===== config.mk =====
export PLATFORM = asap7
export DESIGN_NAME = ld_alloc
export DESIGN_NICKNAME = d
export VERILOG_FILES = /design/src/rtl/ld_pkg.sv /design/src/rtl/ld_free_finder.sv /design/src/rtl/ld_alloc.sv
export SDC_FILE = /design/constraint.sdc
export NUM_CORES = 1
export LEC_CHECK = 0
export ABC_AREA = 1
export BUFFER_PORTS_ARGS = -buffer_cell BUFx4_ASAP7_75t_R
export CAP_MARGIN = 20
export CORE_ASPECT_RATIO = 1.25
export CORE_MARGIN = 1
export CORE_UTILIZATION = 35
export CORNER = TC
export DETAILED_ROUTE_END_ITERATION = 10
export HOLD_SLACK_MARGIN = 15.0
export PLACE_DENSITY_LB_ADDON = 0.15
export RECOVER_POWER = 50
export SYNTH_ARGS = -nofsm -noshare
export SYNTH_HDL_FRONTEND = slang
export SYNTH_SLANG_ARGS = --single-unit

===== constraint.sdc =====
# times in ps, capacitances in fF
create_clock -name clk_i -period 931 [get_ports clk_i]
set_input_delay 46.55 -clock clk_i [delete_from_list [all_inputs] [get_ports clk_i]]
set_output_delay 46.55 -clock clk_i [all_outputs]
set_load 5 [all_outputs]

===== src/rtl/ld_pkg.sv =====
// Shared types for the linked-data slot allocator.
package ld_pkg;

  // Slot-search policy used when picking a free slot to grant.
  typedef enum logic [0:0] {
    LOWEST_FIRST = 1'b0,
    ROUND_ROBIN  = 1'b1
  } ld_alloc_mode_e;

endpackage


===== src/rtl/ld_free_finder.sv =====
// Finds the first set bit of a free mask at or above a start index,
// wrapping from MaxTxns-1 back to 0.
module ld_free_finder #(
  parameter int unsigned MaxTxns  = 16,
  parameter int unsigned IdxWidth = $clog2(MaxTxns)
) (
  input  logic [MaxTxns-1:0]  free_mask_i,
  input  logic [IdxWidth-1:0] start_i,
  output logic                found_o,
  output logic [IdxWidth-1:0] idx_o
);

  // Scan from farthest to nearest so the last hit written is the nearest one.
  always_comb begin
    int                  j;
    logic [IdxWidth-1:0] jj;
    j       = 0;
    jj      = '0;
    found_o = 1'b0;
    idx_o   = '0;
    for (int k = int'(MaxTxns) - 1; k >= 0; k--) begin
      j = int'(start_i) + k;
      if (j >= int'(MaxTxns)) begin
        j = j - int'(MaxTxns);
      end
      jj = IdxWidth'(j);
      if (free_mask_i[jj]) begin
        found_o = 1'b1;
        idx_o   = jj;
      end
    end
  end

endmodule


===== src/rtl/ld_alloc.sv =====
// Linked-data slot allocator: grants one free slot per cycle, accepts one
// release per cycle, tracks occupancy and flags illegal releases.
module ld_alloc
  import ld_pkg::*;
#(
  parameter int unsigned    MaxTxns   = 16,
  parameter ld_alloc_mode_e AllocMode = LOWEST_FIRST,
  parameter int unsigned    IdxWidth  = $clog2(MaxTxns)
) (
  input  logic                clk_i,
  input  logic                rst_i,
  input  logic                alloc_req_i,
  output logic                alloc_gnt_o,
  output logic [IdxWidth-1:0] alloc_idx_o,
  input  logic                release_valid_i,
  input  logic [IdxWidth-1:0] release_idx_i,
  input  logic                flush_i,
  output logic [MaxTxns-1:0]  free_mask_o,
  output logic [IdxWidth:0]   occupancy_o,
  output logic                full_o,
  output logic                empty_o,
  output logic                err_o
);

  localparam logic [MaxTxns-1:0]  AllFree = {MaxTxns{1'b1}};
  localparam logic [IdxWidth:0]   OccMax  = (IdxWidth + 1)'(MaxTxns);
  localparam logic [IdxWidth-1:0] LastIdx = IdxWidth'(MaxTxns - 1);

  logic [MaxTxns-1:0]  free_mask_q, free_mask_d;
  logic [IdxWidth:0]   occ_q, occ_d;
  logic [IdxWidth-1:0] ptr_q, ptr_d;
  logic                err_q, err_d;

  logic [IdxWidth-1:0] search_start;
  logic                found;
  logic [IdxWidth-1:0] found_idx;
  logic                gnt;
  logic                rel_in_range;
  logic                rel_legal;

  // Lowest-first always searches from slot 0; round-robin resumes after the
  // last granted slot.
  assign search_start = (AllocMode == ROUND_ROBIN) ? ptr_q : '0;

  ld_free_finder #(
    .MaxTxns  (MaxTxns),
    .IdxWidth (IdxWidth)
  ) u_finder (
    .free_mask_i (free_mask_q),
    .start_i     (search_start),
    .found_o     (found),
    .idx_o       (found_idx)
  );

  // Index range check is only meaningful when MaxTxns is not a power of two.
  if (MaxTxns == (32'd1 << IdxWidth)) begin : g_pow2
    assign rel_in_range = 1'b1;
  end else begin : g_npow2
    assign rel_in_range = (32'(release_idx_i) < 32'(MaxTxns));
  end

  // A release is legal only for an in-range slot that is currently busy.
  assign rel_legal = release_valid_i & rel_in_range & ~free_mask_q[release_idx_i];

  // Grant uses only the registered mask, so a same-cycle release never bypasses.
  assign gnt = alloc_req_i & ~flush_i & ~rst_i & found;

  // Next-state: flush wins, otherwise apply grant and legal release together.
  always_comb begin
    free_mask_d = free_mask_q;
    occ_d       = occ_q;
    ptr_d       = ptr_q;
    err_d       = 1'b0;
    if (flush_i) begin
      free_mask_d = AllFree;
      occ_d       = '0;
      ptr_d       = '0;
      err_d       = 1'b0;
    end else begin
      if (gnt) begin
        free_mask_d[found_idx] = 1'b0;
        ptr_d = (found_idx == LastIdx) ? '0 : found_idx + 1'b1;
      end
      if (rel_legal) begin
        free_mask_d[release_idx_i] = 1'b1;
      end
      occ_d = occ_q + (IdxWidth + 1)'(gnt) - (IdxWidth + 1)'(rel_legal);
      err_d = release_valid_i & ~rel_legal;
    end
  end

  // State registers; reset frees every slot immediately.
  always_ff @(posedge clk_i or posedge rst_i) begin
    if (rst_i) begin
      free_mask_q <= AllFree;
      occ_q       <= '0;
      ptr_q       <= '0;
      err_q       <= 1'b0;
    end else begin
      free_mask_q <= free_mask_d;
      occ_q       <= occ_d;
      ptr_q       <= ptr_d;
      err_q       <= err_d;
    end
  end

  assign alloc_gnt_o = gnt;
  assign alloc_idx_o = found_idx;
  assign free_mask_o = free_mask_q;
  assign occupancy_o = occ_q;
  assign full_o      = (occ_q == OccMax);
  assign empty_o     = (occ_q == '0);
  assign err_o       = err_q;

endmodule


### Yosys cells after proc, flatten, opt, wreduce, memory -nomap -nowiden

Index checks and enable logic that the tools add are counted.

* flip-flop bits (word level): 22
* bits of input ports: 9
* output and inout port bits: 29
* word-level logic and storage cells: 69

* add/subtract/negate cells: 2
* order comparisons: 4
* equal/unequal tests: 1
* mux-type cells: 44
* bitwise gates (word level): 12
* reduce and logical (&&, ||, !) cells: 3

Operator list (count)
* $mux W16: 4
* $mux W4: 16
* $mux W1: 20
* $and A16 B16 Y16: 1
* $not A16 Y16: 1
* $or A16 B16 Y16: 1
* $lt A4 B5 Y1 const B: 2
* $demux W1 S4: 2
* $ge A4 B1 Y1 const B: 2
* $add A5 B1 Y5: 1
* $and A1 B1 Y1: 5
* $eq A5 B5 Y1 const B: 1
* $logic_not A5 Y1: 1
* $mux W5: 1
* $sub A5 B1 Y5: 1
* $bmux W1 S4: 1
* $not A1 Y1: 4
* $logic_and A1 B1 Y1: 2

### Longest topological paths before layout

Gate-level depths: netlist of the first run.

* depth after elaboration: 27
* gate-level depth with buffers: 16

### Hierarchy

Synthesis of the first run repeated with hierarchy kept, for this count alone.

* cells, all modules: 564
* area, all modules: 59.720 µm²

By module, submodules not included
* ld_free_finder: times used 1, cells each 366, area an instance 34.730 µm²
* ld_alloc: times used 1, cells each 198, area an instance 24.990 µm²

### Worst setup path before layout of the first run

OpenSTA, ideal clock, no wires.

* kind: input to register
* start: in rst_i
* end: reg occ_q[4], in the netlist occupancy_o[4]
* arrival time: 415.2 ps
* data required time: 911.8 ps
* setup slack: 496.7 ps
* stages on the path: 12
* path buffers: 1
* cells stage by stage: INVx1 > AND3x1 > INVx1 > AO21x1 > BUFx3 > INVx2 > OAI21x1 > FAx1 > INVx1 > AO32x1 > AOI21x1 > OA21x2

* longest elaborated chain between the ends: 6

RTL lines
* from (decl): line ld_alloc.sv:11 `input logic rst_i,`
* $not A1 Y1: line ld_alloc.sv:66 `assign gnt = alloc_req_i & ~flush_i & ~rst_i & found;`
* $and A1 B1 Y1 (2 in series): line ld_alloc.sv:66
* named net alloc_gnt_o: line ld_alloc.sv:13 `output logic alloc_gnt_o,`
* $add A5 B1 Y5: line ld_alloc.sv:87 `occ_d = occ_q + (IdxWidth + 1)'(gnt) - (IdxWidth + 1)'(rel_legal);`
* $sub A5 B1 Y5: line ld_alloc.sv:87
* $mux W5: line ld_alloc.sv:74 `if (flush_i) begin`
* named net occ_d[4]: line ld_alloc.sv:30 `logic [IdxWidth:0] occ_q, occ_d;`
* to (signal assigned): line ld_alloc.sv:96 `occ_q <= '0;`
* to (signal assigned): line ld_alloc.sv:101 `occ_q <= occ_d;`
* to (decl): line ld_alloc.sv:30

The timed path passes the listed nets, and every way through them passes these cells.

### Final worst setup path of the first run

* start: reg free_mask_q[7], in the netlist free_mask_o[7]
* end: reg occ_q[4], in the netlist occupancy_o[4]

* longest elaborated chain between the ends: 12
* elaborated cells on any way between the ends: 16
* those cells by class: add/sub: 2; mux: 11; bitwise: 3

RTL lines
* from (decl): line ld_alloc.sv:29 `logic [MaxTxns-1:0] free_mask_q, free_mask_d;`
* from (signal assigned): line ld_alloc.sv:95 `free_mask_q <= AllFree;`
* from (signal assigned): line ld_alloc.sv:100 `free_mask_q <= free_mask_d;`
* $mux W1 (8 in series): line ld_free_finder.sv:27 `if (free_mask_i[jj]) begin`
* $and A1 B1 Y1: line ld_alloc.sv:66
* $add A5 B1 Y5: line ld_alloc.sv:87
* $sub A5 B1 Y5 *: line ld_alloc.sv:87
* $mux W5 *: line ld_alloc.sv:74
* named net occ_d[4]: line ld_alloc.sv:30

The timed path passes the listed nets; every way through them passes the cells marked *. The select of a mux whose other input is x is not followed.

==> impl_results.rst, run 1 <==
.. list-table::
   :header-rows: 1

   * - Metric
     - Value
   * - Clock transition at the registers of the reported paths
     - 45 ps
   * - Die ar.
     - 119 µm²
   * - Initial core utilization
     - 36.0%
   * - Vias per cell
     - around 6.2
   * - Residual DRC count
     - 0
   * - Layout net count
     - 296
   * - Register-to-register setup slack
     - 499 ps
   * - Worst rel slew slack
     - slightly below 60%
   * - Number of hold-slack violations in the final timing report
     - 0
   * - Cell count after synthesis
     - roughly 230
   * - Worst hold stages
     - 3
   * - Overflow left after global routing
     - 0
   * - Crit-path max FO
     - 6
   * - Number of global-route vias before repair
     - 2062
   * - Number of nets still failing antenna checks after routing
     - 0
   * - Shortest period the worst path allows
     - 432 ps
   * - R2r endpoint
     - occupancy_o[4]
   * - CTS root buf
     - BUFx2_ASAP7_75t_R
   * - Detailed-placement wirelength estimate
     - approximately 530 µm
   * - Die Height
     - approximately 12 µm
   * - Largest area contributor in the synthesized netlist
     - DFFASRHQNx1_ASAP7_75t_R
   * - Area occupied by multi-input gates
     - 16.7 µm²
   * - DRT Wirelength
     - about 660 µm
   * - Data required time of the worst path
     - 968 ps
   * - Total inserted antenna cells
     - 0
   * - All-Layer GR Usage
     - 7.01%
   * - Number of maximum-capacitance constraint violations
     - 0
   * - Number of pins exceeding their max-slew limit in the final report
     - 0
   * - Warnings, synthesis
     - 1
   * - Adder and majority cell fraction of the synthesized area
     - less than 1%
   * - Startpoint types
     - register
   * - Number of distinct library cells after synthesis
     - 29
   * - Area fraction in and, or, nand and nor cells after synthesis
     - 29.2%
   * - Worst EP arrival
     - 469 ps
   * - Largest net degree at the start of global routing
     - 24
   * - Maximum clock rate
     - 2320 MHz
   * - Worst Hold Endpoint
     - occupancy_o[3]
   * - H-tree levels
     - 1
   * - Sequential fraction of the synthesis area
     - 30.2%
   * - DR WL M4
     - 36 µm
   * - M3 wire len
     - 328 µm
   * - Cells taking the most area after synthesis
     - DFFASRHQNx1_ASAP7_75t_R 30%, OAI21x1_ASAP7_75t_R 9.7%, AOI21x1_ASAP7_75t_R 6.8%
   * - Total clock buffers created by CTS
     - 3
   * - Largest voltage drop on the vdd net
     - 0.755 mV
   * - Final worst-path cycle share
     - 46.4%
   * - Clock latency on the worst-skew pair
     - 51 ps
   * - Wire length of the first global-routing pass
     - 1040 µm
   * - Share of final-layout standard cells stronger than drive strength 1
     - 30.9%
   * - Sequential cell area
     - 8.34 µm²
   * - Origin of the worst min-delay path
     - flush_i
   * - Aggregate negative setup slack
     - 0 ps
   * - Xor-xnor portion of the synthesized cell area
     - under 10%
   * - Clock tree from TritonCTS
     - built
   * - Run status
     - finished, final reports clean
   * - Buffers from clock root to sink, at most
     - 2
   * - Final setup viols
     - 0
   * - Drt first pass iters
     - 2
   * - Growth of design area from synthesis to finish
     - 24.5%
   * - Largest family of logic cells by synthesized area
     - simple AND/OR/NAND/NOR gates
   * - Area fraction in compound gates after synthesis
     - 29.2%
   * - Critical path type
     - register to register
   * - Critical R2R Launch
     - free_mask_o[7]
   * - HP Class
     - input port to register
   * - Average wire length per cell after detail routing
     - 1.84 µm
   * - Type of destination of the critical path
     - register
   * - Count of vias placed by the detailed router
     - 2197
   * - Number of cell instances on the worst register-to-register path
     - 15
   * - Standard-cell rows
     - 36
   * - Leakage power total
     - 27.8 nW
   * - Number of buffers inserted by port buffering
     - 37
   * - Wl on M2
     - roughly 270 µm
   * - Clock skew after layout
     - ~4.6 ps
   * - Netlist area before placement
     - 27.6 µm²
   * - Number of gates given a new drive strength after cts
     - 0
   * - Per-instance average area after synthesis
     - 0.122 µm²
   * - Top cell type's share of synthesized area
     - 30.2%
   * - Top-level port count
     - 38
   * - Number of DRC markers in iteration 0
     - 20
   * - Transition time at the pin with the least slew margin
     - 130 ps
   * - Area of the core
     - about 77 µm²
   * - Final core utilization
     - between 40% and 50%
   * - Floorplan die width
     - between 9 and 10 µm
   * - Setup repair after global routing missed its margin
     - no
   * - Flop and latch count out of synthesis
     - 22
   * - Number of sinks driven by the clock tree
     - 22
   * - Placer's final routability congestion estimate
     - ~0.57
   * - Power per unit of standard cell area
     - roughly 2200 nW/µm²
   * - Filler instances
     - 444
==> cells by family (layout without fill, tap and decap cells) <==
group / after synthesis / in the layout
buf+inv: 50 / 88
other cells: 1 / 22
simple gates: 78 / 78
fa+ha+maj: 1 / 1
compound gates: 72 / 72
flops: 22 / 22
xor+xnor: 2 / 2
==> Yosys cell counts <==
| library cell | instances |
|---|---|
| FAx1_ASAP7_75t_R | 1 |
| NAND3x1_ASAP7_75t_R | 2 |
| OAI21x1_ASAP7_75t_R | 23 |
| BUFx3_ASAP7_75t_R | 2 |
| BUFx2_ASAP7_75t_R | 4 |
| OR4x1_ASAP7_75t_R | 1 |
| OR2x2_ASAP7_75t_R | 2 |
| AO21x1_ASAP7_75t_R | 8 |
| OA21x2_ASAP7_75t_R | 15 |
| AND3x1_ASAP7_75t_R | 8 |
| INVx2_ASAP7_75t_R | 9 |
| AND4x1_ASAP7_75t_R | 2 |
| NOR2x2_ASAP7_75t_R | 3 |
| AND3x2_ASAP7_75t_R | 1 |
| XOR2x2_ASAP7_75t_R | 2 |
| AND2x2_ASAP7_75t_R | 14 |
| AO22x1_ASAP7_75t_R | 8 |
| NAND2x1_ASAP7_75t_R | 16 |
| NAND2x2_ASAP7_75t_R | 2 |
| OR3x1_ASAP7_75t_R | 3 |
| NOR3x1_ASAP7_75t_R | 9 |
| DFFASRHQNx1_ASAP7_75t_R | 22 |
| INVx4_ASAP7_75t_R | 1 |
| AOI21x1_ASAP7_75t_R | 16 |
| AND2x6_ASAP7_75t_R | 1 |
| TIEHIx1_ASAP7_75t_R | 1 |
| AO32x1_ASAP7_75t_R | 2 |
| INVx1_ASAP7_75t_R | 34 |
| NOR2x1_ASAP7_75t_R | 14 |
==> registers in the layout (all words and copies together) (netlist names) <==
signal and flops:
err_o 1, free_mask_o 16, occupancy_o 5
==> worst max path at each step <==
stage	start	end	slack, ps	cells after the start
final	free_mask_o[7]	occupancy_o[4]	499	15
after floorplan	rst_i	occupancy_o[4]	497	12
after global placement	flush_i	occupancy_o[4]	489	12
after CTS	free_mask_o[7]	occupancy_o[4]	503	15
after detailed placement	flush_i	occupancy_o[4]	491	12
after global routing	free_mask_o[7]	occupancy_o[4]	485	15
==> stage by stage <==
stage | setup slack, ps | area (µm²) | hold slack, ps | power (mW) | std cells
4_1_cts | 503 | 34.5 | 28.1 | 0.0768 | 357
5_1_grt | 485 | 34.4 | 29.3 | 0.0793 | 357
2_1_floorplan | 497 | 28.5 | 49.6 | 0.0552 | 247
3_5_place_dp | 491 | 34.0 | 68.7 | 0.0636 | 351
3_3_place_gp | 489 | 34.0 | 68.6 | 0.0636 | 351
6_report | 499 | 34.4 | 29.5 | 0.0764 | 357
==> cell type report <==
class / count / share of cell area (%)
Clock buffer: 3 / 0.637
Clock inverter: 1 / 0.212
Inverter: 44 / 5.86
Multi-Input combinational cell: 153 / 48.5
Sequential cell: 22 / 24.3
Tap cell: 72 / 6.11
Tie cell: 22 / 2.80
Timing Repair Buffer: 40 / 11.6
==> report_power, final <==
| group | switching [mW] | internal, mW |
|---|---|---|
| logic | 0.0199 | 0.0150 |
| registers | 0.00224 | 0.0254 |
| clock network | 0.00998 | 0.00383 |
==> routing by layer <==
layer | vias up | global-route usage (%) | share of wire, %
M1 | 833 | - | -
M2 | 1241 | 16.1 | 41
M3 | 99 | 14.6 | 50
M4 | 24 | 1.37 | 5.5
M5 | 0 | 1.82 | 3.5
M6 | 0 | 0 | 0
M7 | - | 0 | 0
==> worst max-delay path, cell delays in order, from the launching register on <==
cell                     delay (ps)
DFFASRHQNx1_ASAP7_75t_R          92
INVx1_ASAP7_75t_R                33
AO22x1_ASAP7_75t_R               31
OA21x2_ASAP7_75t_R               24
NOR2x2_ASAP7_75t_R               13
NAND2x2_ASAP7_75t_R              16
NOR2x2_ASAP7_75t_R               20
NAND2x2_ASAP7_75t_R              20
INVx4_ASAP7_75t_R                13
OAI21x1_ASAP7_75t_R              19
FAx1_ASAP7_75t_R                 22
INVx1_ASAP7_75t_R                22
NOR2x1_ASAP7_75t_R               18
AO32x1_ASAP7_75t_R               36
AOI21x1_ASAP7_75t_R              13
OA21x2_ASAP7_75t_R               23
==> cell usage in the layout (no fill, tap or decap), drive strengths merged <==
| cell type | instances |
|---|---|
| NAND3 | 2 |
| AND2 | 15 |
| AND4 | 2 |
| OR3 | 3 |
| AOI21 | 16 |
| OR2 | 2 |
| TIEHI | 22 |
| BUF | 43 |
| DFFASRHQN | 22 |
| OAI21 | 23 |
| AO21 | 8 |
| INV | 45 |
| XOR2 | 2 |
| OA21 | 15 |
| AO32 | 2 |
| NOR2 | 17 |
| OR4 | 1 |
| FA | 1 |
| NAND2 | 18 |
| NOR3 | 9 |
| AND3 | 9 |
| AO22 | 8 |
==> repair_timing <==
action                                 CTS  global route
setup buffers                            0             0
hold buffers                             2             0
endpoints found under the hold margin    2             0
setup endpoints to repair                0             0
(Power assumes the default switching activity.)
==> run 2, diff against run 1 <==
==> constraint.sdc (replaced) <==
# times in ps, capacitances in fF
create_clock -name clk_i -period 380 [get_ports clk_i]
set_input_delay 19 -clock clk_i [delete_from_list [all_inputs] [get_ports clk_i]]
set_output_delay 19 -clock clk_i [all_outputs]
set_load 5 [all_outputs]
==> run 2 against run 1 <==
Largest power group unchanged. Critical endpoint unchanged. Non-clock buffer count rose by 48. Sequential share of layout area fell by 2.7 points. Core utilization rose by 5.5 points. Die area did not move. Clock skew rose by 0.37 ps. Fmax rose by 16%. Final area rose by 12%. Power rose to 2.5 times the previous value. Register-to-register slack got worse by 490 ps. Critical path depth did not move. Combinational power rose to 2.7 times the previous value. Sequential power rose by 150%.
==> impl_results.rst, run 2 (synthesized netlist as in run 1, its figures left out) <==
.. list-table::
   :header-rows: 1

   * - Metric
     - Value
   * - Top library cells by usage in the layout, fill and taps aside
     - 37 x BUFx4_ASAP7_75t_R, 37 x BUFx3_ASAP7_75t_R, 25 x INVx1_ASAP7_75t_R, 23 x OAI21x1_ASAP7_75t_R
   * - Shortest period the worst path allows
     - 374 ps
   * - Family of cells with the greatest summed delay on the critical path
     - compound AO/OA/AOI/OAI gates
   * - Vias per cell
     - 5.78
   * - Growth of design area from synthesis to finish
     - 39.7%
   * - Final setup viols
     - 0
   * - Cell area after placement
     - 37.8 µm²
   * - Area occupied by multi-input gates
     - 16.7 µm²
   * - Number of global-route vias before repair
     - 2238
   * - Final worst-path cycle share
     - 98.4%
   * - Worst EP arrival
     - 410 ps
   * - Wire length of the first global-routing pass
     - about 1100 µm
   * - Setup repair after global routing missed its margin
     - yes
   * - Share of final-layout standard cells stronger than drive strength 1
     - 45.8%
   * - Top-level port count
     - 38
   * - Origin of the worst min-delay path
     - flush_i
   * - Count of vias placed by the detailed router
     - 2334
   * - Number of pins exceeding their max-slew limit in the final report
     - 0
   * - Transition time at the pin with the least slew margin
     - 129 ps
   * - Floorplan die width
     - 9.94 µm
   * - Critical path type
     - register to register
   * - Average wire length per cell after detail routing
     - 1.83 µm
   * - Number of hold-slack violations in the final timing report
     - 0
   * - Clock transition at the registers of the reported paths
     - 39 ps
   * - HP Class
     - input port to register
   * - Register-to-register setup slack
     - ~6.1 ps
   * - Residual DRC count
     - 0
   * - Largest net degree at the start of global routing
     - 23
   * - Buffers from clock root to sink, at most
     - 2
   * - Type of destination of the critical path
     - register
   * - R2r endpoint
     - occupancy_o[4]
   * - Leakage power total
     - between 30 and 40 nW
   * - Data required time of the worst path
     - 416 ps
   * - Clock latency on the worst-skew pair
     - around 50 ps
   * - Area of the core
     - about 77 µm²
   * - Initial core utilization
     - 36.0%
   * - Sequential cell area
     - 8.34 µm²
   * - Total inserted antenna cells
     - 0
   * - Worst rel slew slack
     - 59.7%
   * - Flip-flop count of the largest register, all copies and words added
     - 16
   * - Clock skew after layout
     - 4.94 ps
   * - Setup WS post-layout
     - between 6 and 7 ps
   * - Aggregate negative setup slack
     - 0 ps
   * - Maximum clock rate
     - 2670 MHz
   * - Worst Hold Endpoint
     - free_mask_o[7]
   * - Power per unit of standard cell area
     - 4960 nW/µm²
   * - Clock tree from TritonCTS
     - built
   * - Die ar.
     - 119 µm²
   * - Placer's final routability congestion estimate
     - 0.564
   * - Worst hold stages
     - 4
   * - Post-route cell area
     - 38.6 µm²
   * - Total clock buffers created by CTS
     - 3
   * - Number of sinks driven by the clock tree
     - 22
   * - Overflow left after global routing
     - 0
   * - Crit-path slowest cell
     - DFFASRHQNx1_ASAP7_75t_R
   * - Detailed-placement wirelength estimate
     - 616 µm
   * - Startpoint types
     - register
   * - Wl on M2
     - 256 µm
   * - Worst slack, placed
     - -12.0 ps
   * - Run status
     - finished, final reports clean
   * - H-tree levels
     - 1
   * - CP max stage delay
     - ~74 ps
   * - Cell Chain, Critical Path
     - INVx2 -> AO22x1 -> OA21x2 -> NOR2x2 -> NAND2x2 -> NOR2x2 -> NAND2x2 -> INVx4 -> OAI21x1 -> FAx1 -> INVx1 -> NOR2x1 -> AO32x1 -> AOI21x1 -> OA21x2
   * - Standard-cell rows
     - 36
   * - Number of DRC markers in iteration 0
     - 46
   * - Largest voltage drop on the vdd net
     - 1.54 mV
   * - Count of buffer and inverter cells on the critical path
     - 3
   * - Drt first pass iters
     - 3
   * - DR WL M4
     - 45 µm
   * - All-Layer GR Usage
     - 7.91%
   * - M3 wire len
     - 420 µm
   * - Number of nets still failing antenna checks after routing
     - 0
   * - Number of buffers inserted by port buffering
     - 37
   * - Number of maximum-capacitance constraint violations
     - 0
   * - Number of cell instances on the worst register-to-register path
     - 15
   * - Filler instances
     - 475
   * - Critical R2R Launch
     - free_mask_o[7]
   * - Cells after DPL
     - slightly below 400
   * - Crit-path max FO
     - 3
   * - CTS root buf
     - BUFx2_ASAP7_75t_R
   * - Number of standard cells in the layout, taps in and fillers out
     - 404
   * - Die Height
     - 11.9 µm
   * - DRT Wirelength
     - between 700 and 800 µm
   * - Layout net count
     - 344
==> run 2: changes by cell type in the layout (fill, tap and decap cells not counted), sizes merged <==
cell  previous run  this run
INV             45        44
BUF             43        91
==> run 2: tightest hold or removal path, delay by kind of cell <==
kind / cells / cell delay (ps)
buf+inv: 2 / 46
compound gates: 2 / 21
==> run 2: per-layer routing <==
| layer | share of wire, % | GRT usage (%) |
|---|---|---|
| M7 | 0 | 0 |
| M6 | 0 | 0 |
| M5 | 2.0 | 1.78 |
| M4 | 6.1 | 1.75 |
| M3 | 57 | 19.1 |
| M2 | 35 | 15.2 |
==> run 2: stage by stage <==
stage / power, mW / util (%) / hold WS (ps)
floorplan: 0.135 / - / 22.0
global placement: 0.160 / 49.4 / 50.9
detailed placement: 0.160 / 49.4 / 50.1
CTS: 0.191 / 50.3 / 16.1
global route: 0.197 / 50.3 / 17.0
finish: 0.191 / 50.3 / 17.7
==> run 2: where the power goes <==
part / total [mW] / leakage, nW / switching (mW) / internal, mW
logic: 0.0928 / 31.9 / 0.0512 / 0.0415
registers: 0.0681 / 4.25 / 0.00583 / 0.0622
clock network: 0.0305 / 0.205 / 0.0222 / 0.00830
total: 0.191 / 36.3 / 0.0792 / 0.112
==> run 2: worst max path at each step <==
stage          cells past startpoint        startpoint              to  slack, ps
2_1_floorplan                     15    free_mask_o[6]  occupancy_o[4]        -27
3_3_place_gp                      16  release_idx_i[0]  occupancy_o[4]        -11
3_5_place_dp                      16  release_idx_i[0]  occupancy_o[4]        -12
4_1_cts                           15   free_mask_o[13]  occupancy_o[4]          4
5_1_grt                           15   free_mask_o[13]  occupancy_o[4]         -5
6_report                          15    free_mask_o[7]  occupancy_o[4]          6
==> run 2: repair_timing <==
item / CTS / global route
setup buffers: 2 / 1
gates resized for setup: 0 / 2
pin swaps: 1 / 1
hold buffers: 5 / 0
endpoints found under the hold margin: 15 / 0
setup endpoints to repair: 1 / 1
==> run 2: final cells by class <==
cell class,instances,share of cell area (%)
clock buffers,3,0.567
inverters,44,5.78
multi-input cells,153,43.3
flip-flops and latches,22,21.6
well taps,72,5.44
tie cells,22,2.50
repair buffers,88,20.8
==> run 3, diff against run 2 <==
==> constraint.sdc (replaced) <==
# times in ps, capacitances in fF
create_clock -name clk_i -period 320 [get_ports clk_i]
set_input_delay 16 -clock clk_i [delete_from_list [all_inputs] [get_ports clk_i]]
set_output_delay 16 -clock clk_i [all_outputs]
set_load 5 [all_outputs]
==> run 3 against run 2 <==
The run now ends with negative setup slack unresolved. Non-clock buffer count rose by 25. Clock skew decreased by 0.59 ps. Clock power rose by 55%. Sequential cell count unchanged. Sequential power increased by 19%. Largest power group unchanged.
==> impl_results.rst, run 3 (synthesized netlist as in run 1, its figures left out) <==
.. list-table::
   :header-rows: 1

   * - Metric
     - Value
   * - Total clock buffers created by CTS
     - 3
   * - Critical R2R Launch
     - free_mask_o[13]
   * - Fraction of power spent switching nets
     - between 30 and 40%
   * - Clock group share of total power
     - 19.5%
   * - Vias per cell
     - ~5.8
   * - Number of cell instances on the worst register-to-register path
     - 15
   * - Layout net count
     - 369
   * - Growth of design area from synthesis to finish
     - 54.7%
   * - Top library cells by usage in the layout, fill and taps aside
     - 64 x BUFx3_ASAP7_75t_R, 32 x BUFx4_ASAP7_75t_R, 23 x OAI21x1_ASAP7_75t_R, 22 x DFFASRHQNx1_ASAP7_75t_R, 22 x TIEHIx1_ASAP7_75t_R
   * - HP Class
     - input port to register
   * - Share of final-layout standard cells stronger than drive strength 1
     - 53.4%
   * - Clock tree from TritonCTS
     - built
   * - DRT Wirelength
     - about 780 µm
   * - Number of sinks driven by the clock tree
     - 22
   * - Largest net degree at the start of global routing
     - 23
   * - Power per unit of standard cell area
     - 5690 nW/µm²
   * - CTS root buf
     - BUFx2_ASAP7_75t_R
   * - Setup WS post-layout
     - -54.5 ps
   * - Final worst-path cycle share
     - 117%
   * - Number of global-route vias before repair
     - 2342
   * - Buffers from clock root to sink, at most
     - 2
   * - Origin of the worst min-delay path
     - flush_i
   * - Critical path type
     - register to register
   * - Post-route cell area
     - 42.7 µm²
   * - Logic gate share of total power
     - between 40% and 50%
   * - Flip-flop count of the largest register, all copies and words added
     - 16
   * - Type of destination of the critical path
     - register
   * - Cell area after placement
     - just under 40 µm²
   * - Overflow left after global routing
     - 0
   * - All-Layer GR Usage
     - a little over 8%
   * - Failing checks
     - negative setup slack
   * - Number of nets still failing antenna checks after routing
     - 0
   * - Wl on M2
     - roughly 280 µm
   * - Crit-path max FO
     - 3
   * - Worst rel slew slack
     - 57.9%
   * - Most common library cell in the layout ignoring fill and taps
     - BUFx3_ASAP7_75t_R
   * - Standard-cell rows
     - 36
   * - Wire length of the first global-routing pass
     - between 1000 and 1500 µm
   * - Top-level port count
     - 38
   * - Count of vias placed by the detailed router
     - 2497
   * - Number of buffers inserted by port buffering
     - 37
   * - Placer's final routability congestion estimate
     - 0.591
   * - Worst Hold Endpoint
     - occupancy_o[3]
   * - Worst hold stages
     - 4
   * - Leakage power total
     - 44.8 nW
   * - Total inserted antenna cells
     - 0
   * - Clock transition at the registers of the reported paths
     - 41 ps
   * - Clock latency on the worst-skew pair
     - 50 ps
   * - Data required time of the worst path
     - ~360 ps
   * - Sequential fraction of design power
     - between 30 and 40%
   * - Transition time at the pin with the least slew margin
     - around 130 ps
   * - Area of the core
     - 76.6 µm²
   * - DR WL M4
     - roughly 41 µm
   * - Largest voltage drop on the vdd net
     - 1.87 mV
   * - Clock skew after layout
     - 4.34 ps
   * - Die ar.
     - ~120 µm²
   * - Cell Int Power
     - 0.147 mW
   * - Drt first pass iters
     - 3
   * - Number of hold-slack violations in the final timing report
     - 0
   * - R2r endpoint
     - occupancy_o[4]
   * - Initial core utilization
     - 36.0%
   * - H-tree levels
     - 1
   * - Setup repair after global routing missed its margin
     - yes
   * - Register-to-register setup slack
     - -55 ps
   * - Residual DRC count
     - 0
   * - Number of DRC markers in iteration 0
     - 24
   * - Total power consumption of the routed design
     - 0.243 mW
   * - Floorplan die width
     - 9.94 µm
   * - M3 wire len
     - 444 µm
   * - Number of maximum-capacitance constraint violations
     - 0
   * - Maximum clock rate
     - between 2000 and 3000 MHz
   * - Startpoint types
     - register
   * - Run status
     - finished, violations left
   * - Final core utilization
     - 55.7%
   * - Worst EP arrival
     - roughly 410 ps
   * - Average wire length per cell after detail routing
     - 1.81 µm
   * - Switching component of the power
     - 0.0963 mW
   * - Detailed-placement wirelength estimate
     - 624 µm
   * - Number of pins exceeding their max-slew limit in the final report
     - 0
   * - Shortest period the worst path allows
     - 375 ps
   * - Final setup viols
     - 11
   * - Die Height
     - 11.9 µm
[run 3: how the worst max path moves through the flow]
stage | startpoint | end | cells after the start
finish | free_mask_o[13] | occupancy_o[4] | 15
CTS | free_mask_o[13] | occupancy_o[4] | 15
global route | free_mask_o[13] | occupancy_o[4] | 15
global placement | release_idx_i[0] | occupancy_o[4] | 16
floorplan | free_mask_o[6] | occupancy_o[4] | 15
detailed placement | release_idx_i[0] | occupancy_o[4] | 16
[run 3: area by class of cell]
cell class	instances	area (µm²)
Clock buffer	4	0.394
Fill cell	453	33.9
Inverter	44	2.39
Multi-Input combinational cell	153	17.6
Sequential cell	22	8.34
Tap cell	72	2.10
Tie cell	22	0.962
Timing Repair Buffer	113	10.9
[run 3: layer usage]
layer	GRT usage, %	vias up	share of wire [%]
M1	-	974	-
M2	16.2	1411	36
M3	19.9	95	57
M4	1.58	17	5.3
M5	1.85	0	1.9
M6	0	0	0
M7	0	-	0
[run 3: through the flow]
| stage | setup slack, ps | TNS (ps) | hold WS, ps | cells |
|---|---|---|---|---|
| global placement | -60.5 | -119 | 48.7 | 404 |
| floorplan | -87.0 | -156 | 19.0 | 247 |
| global route | -66.3 | -303 | 18.8 | 430 |
| detailed placement | -63.4 | -141 | 49.2 | 404 |
| CTS | -53.2 | -153 | 17.3 | 424 |
| finish | -54.5 | -126 | 19.7 | 430 |
[run 3: power by group through the flow]
stage	combinational, mW	sequential [mW]	clock [mW]
after floorplan	0.0782	0.0824	0
after global placement	0.109	0.0834	0
after detailed placement	0.109	0.0835	0
after CTS	0.113	0.0809	0.0472
after global routing	0.119	0.0812	0.0495
final	0.115	0.0808	0.0474
[run 3: repair_timing]
action | in CTS | in global routing
setup endpoints to repair | 13 | 23
setup buffers | 12 | 7
pin swaps | 8 | 13
hold buffers | 4 | 1
hold endpoints to repair | 26 | 2
gates resized for setup | 17 | 23
[run 3: worst max-delay path, stage by stage (launching register included)]
cell	delay [ps]
DFFASRHQNx1_ASAP7_75t_R	77
INVx2_ASAP7_75t_R	13
AO22x1_ASAP7_75t_R	23
OA21x2_ASAP7_75t_R	25
NOR2x2_ASAP7_75t_R	12
NAND2x2_ASAP7_75t_R	15
NOR2x2_ASAP7_75t_R	17
NAND2x2_ASAP7_75t_R	19
INVx4_ASAP7_75t_R	10
OAI21x1_ASAP7_75t_R	18
FAx1_ASAP7_75t_R	21
INVx1_ASAP7_75t_R	20
NOR2x1_ASAP7_75t_R	17
AO32x1_ASAP7_75t_R	36
AOI21x1_ASAP7_75t_R	13
OA21x2_ASAP7_75t_R	23
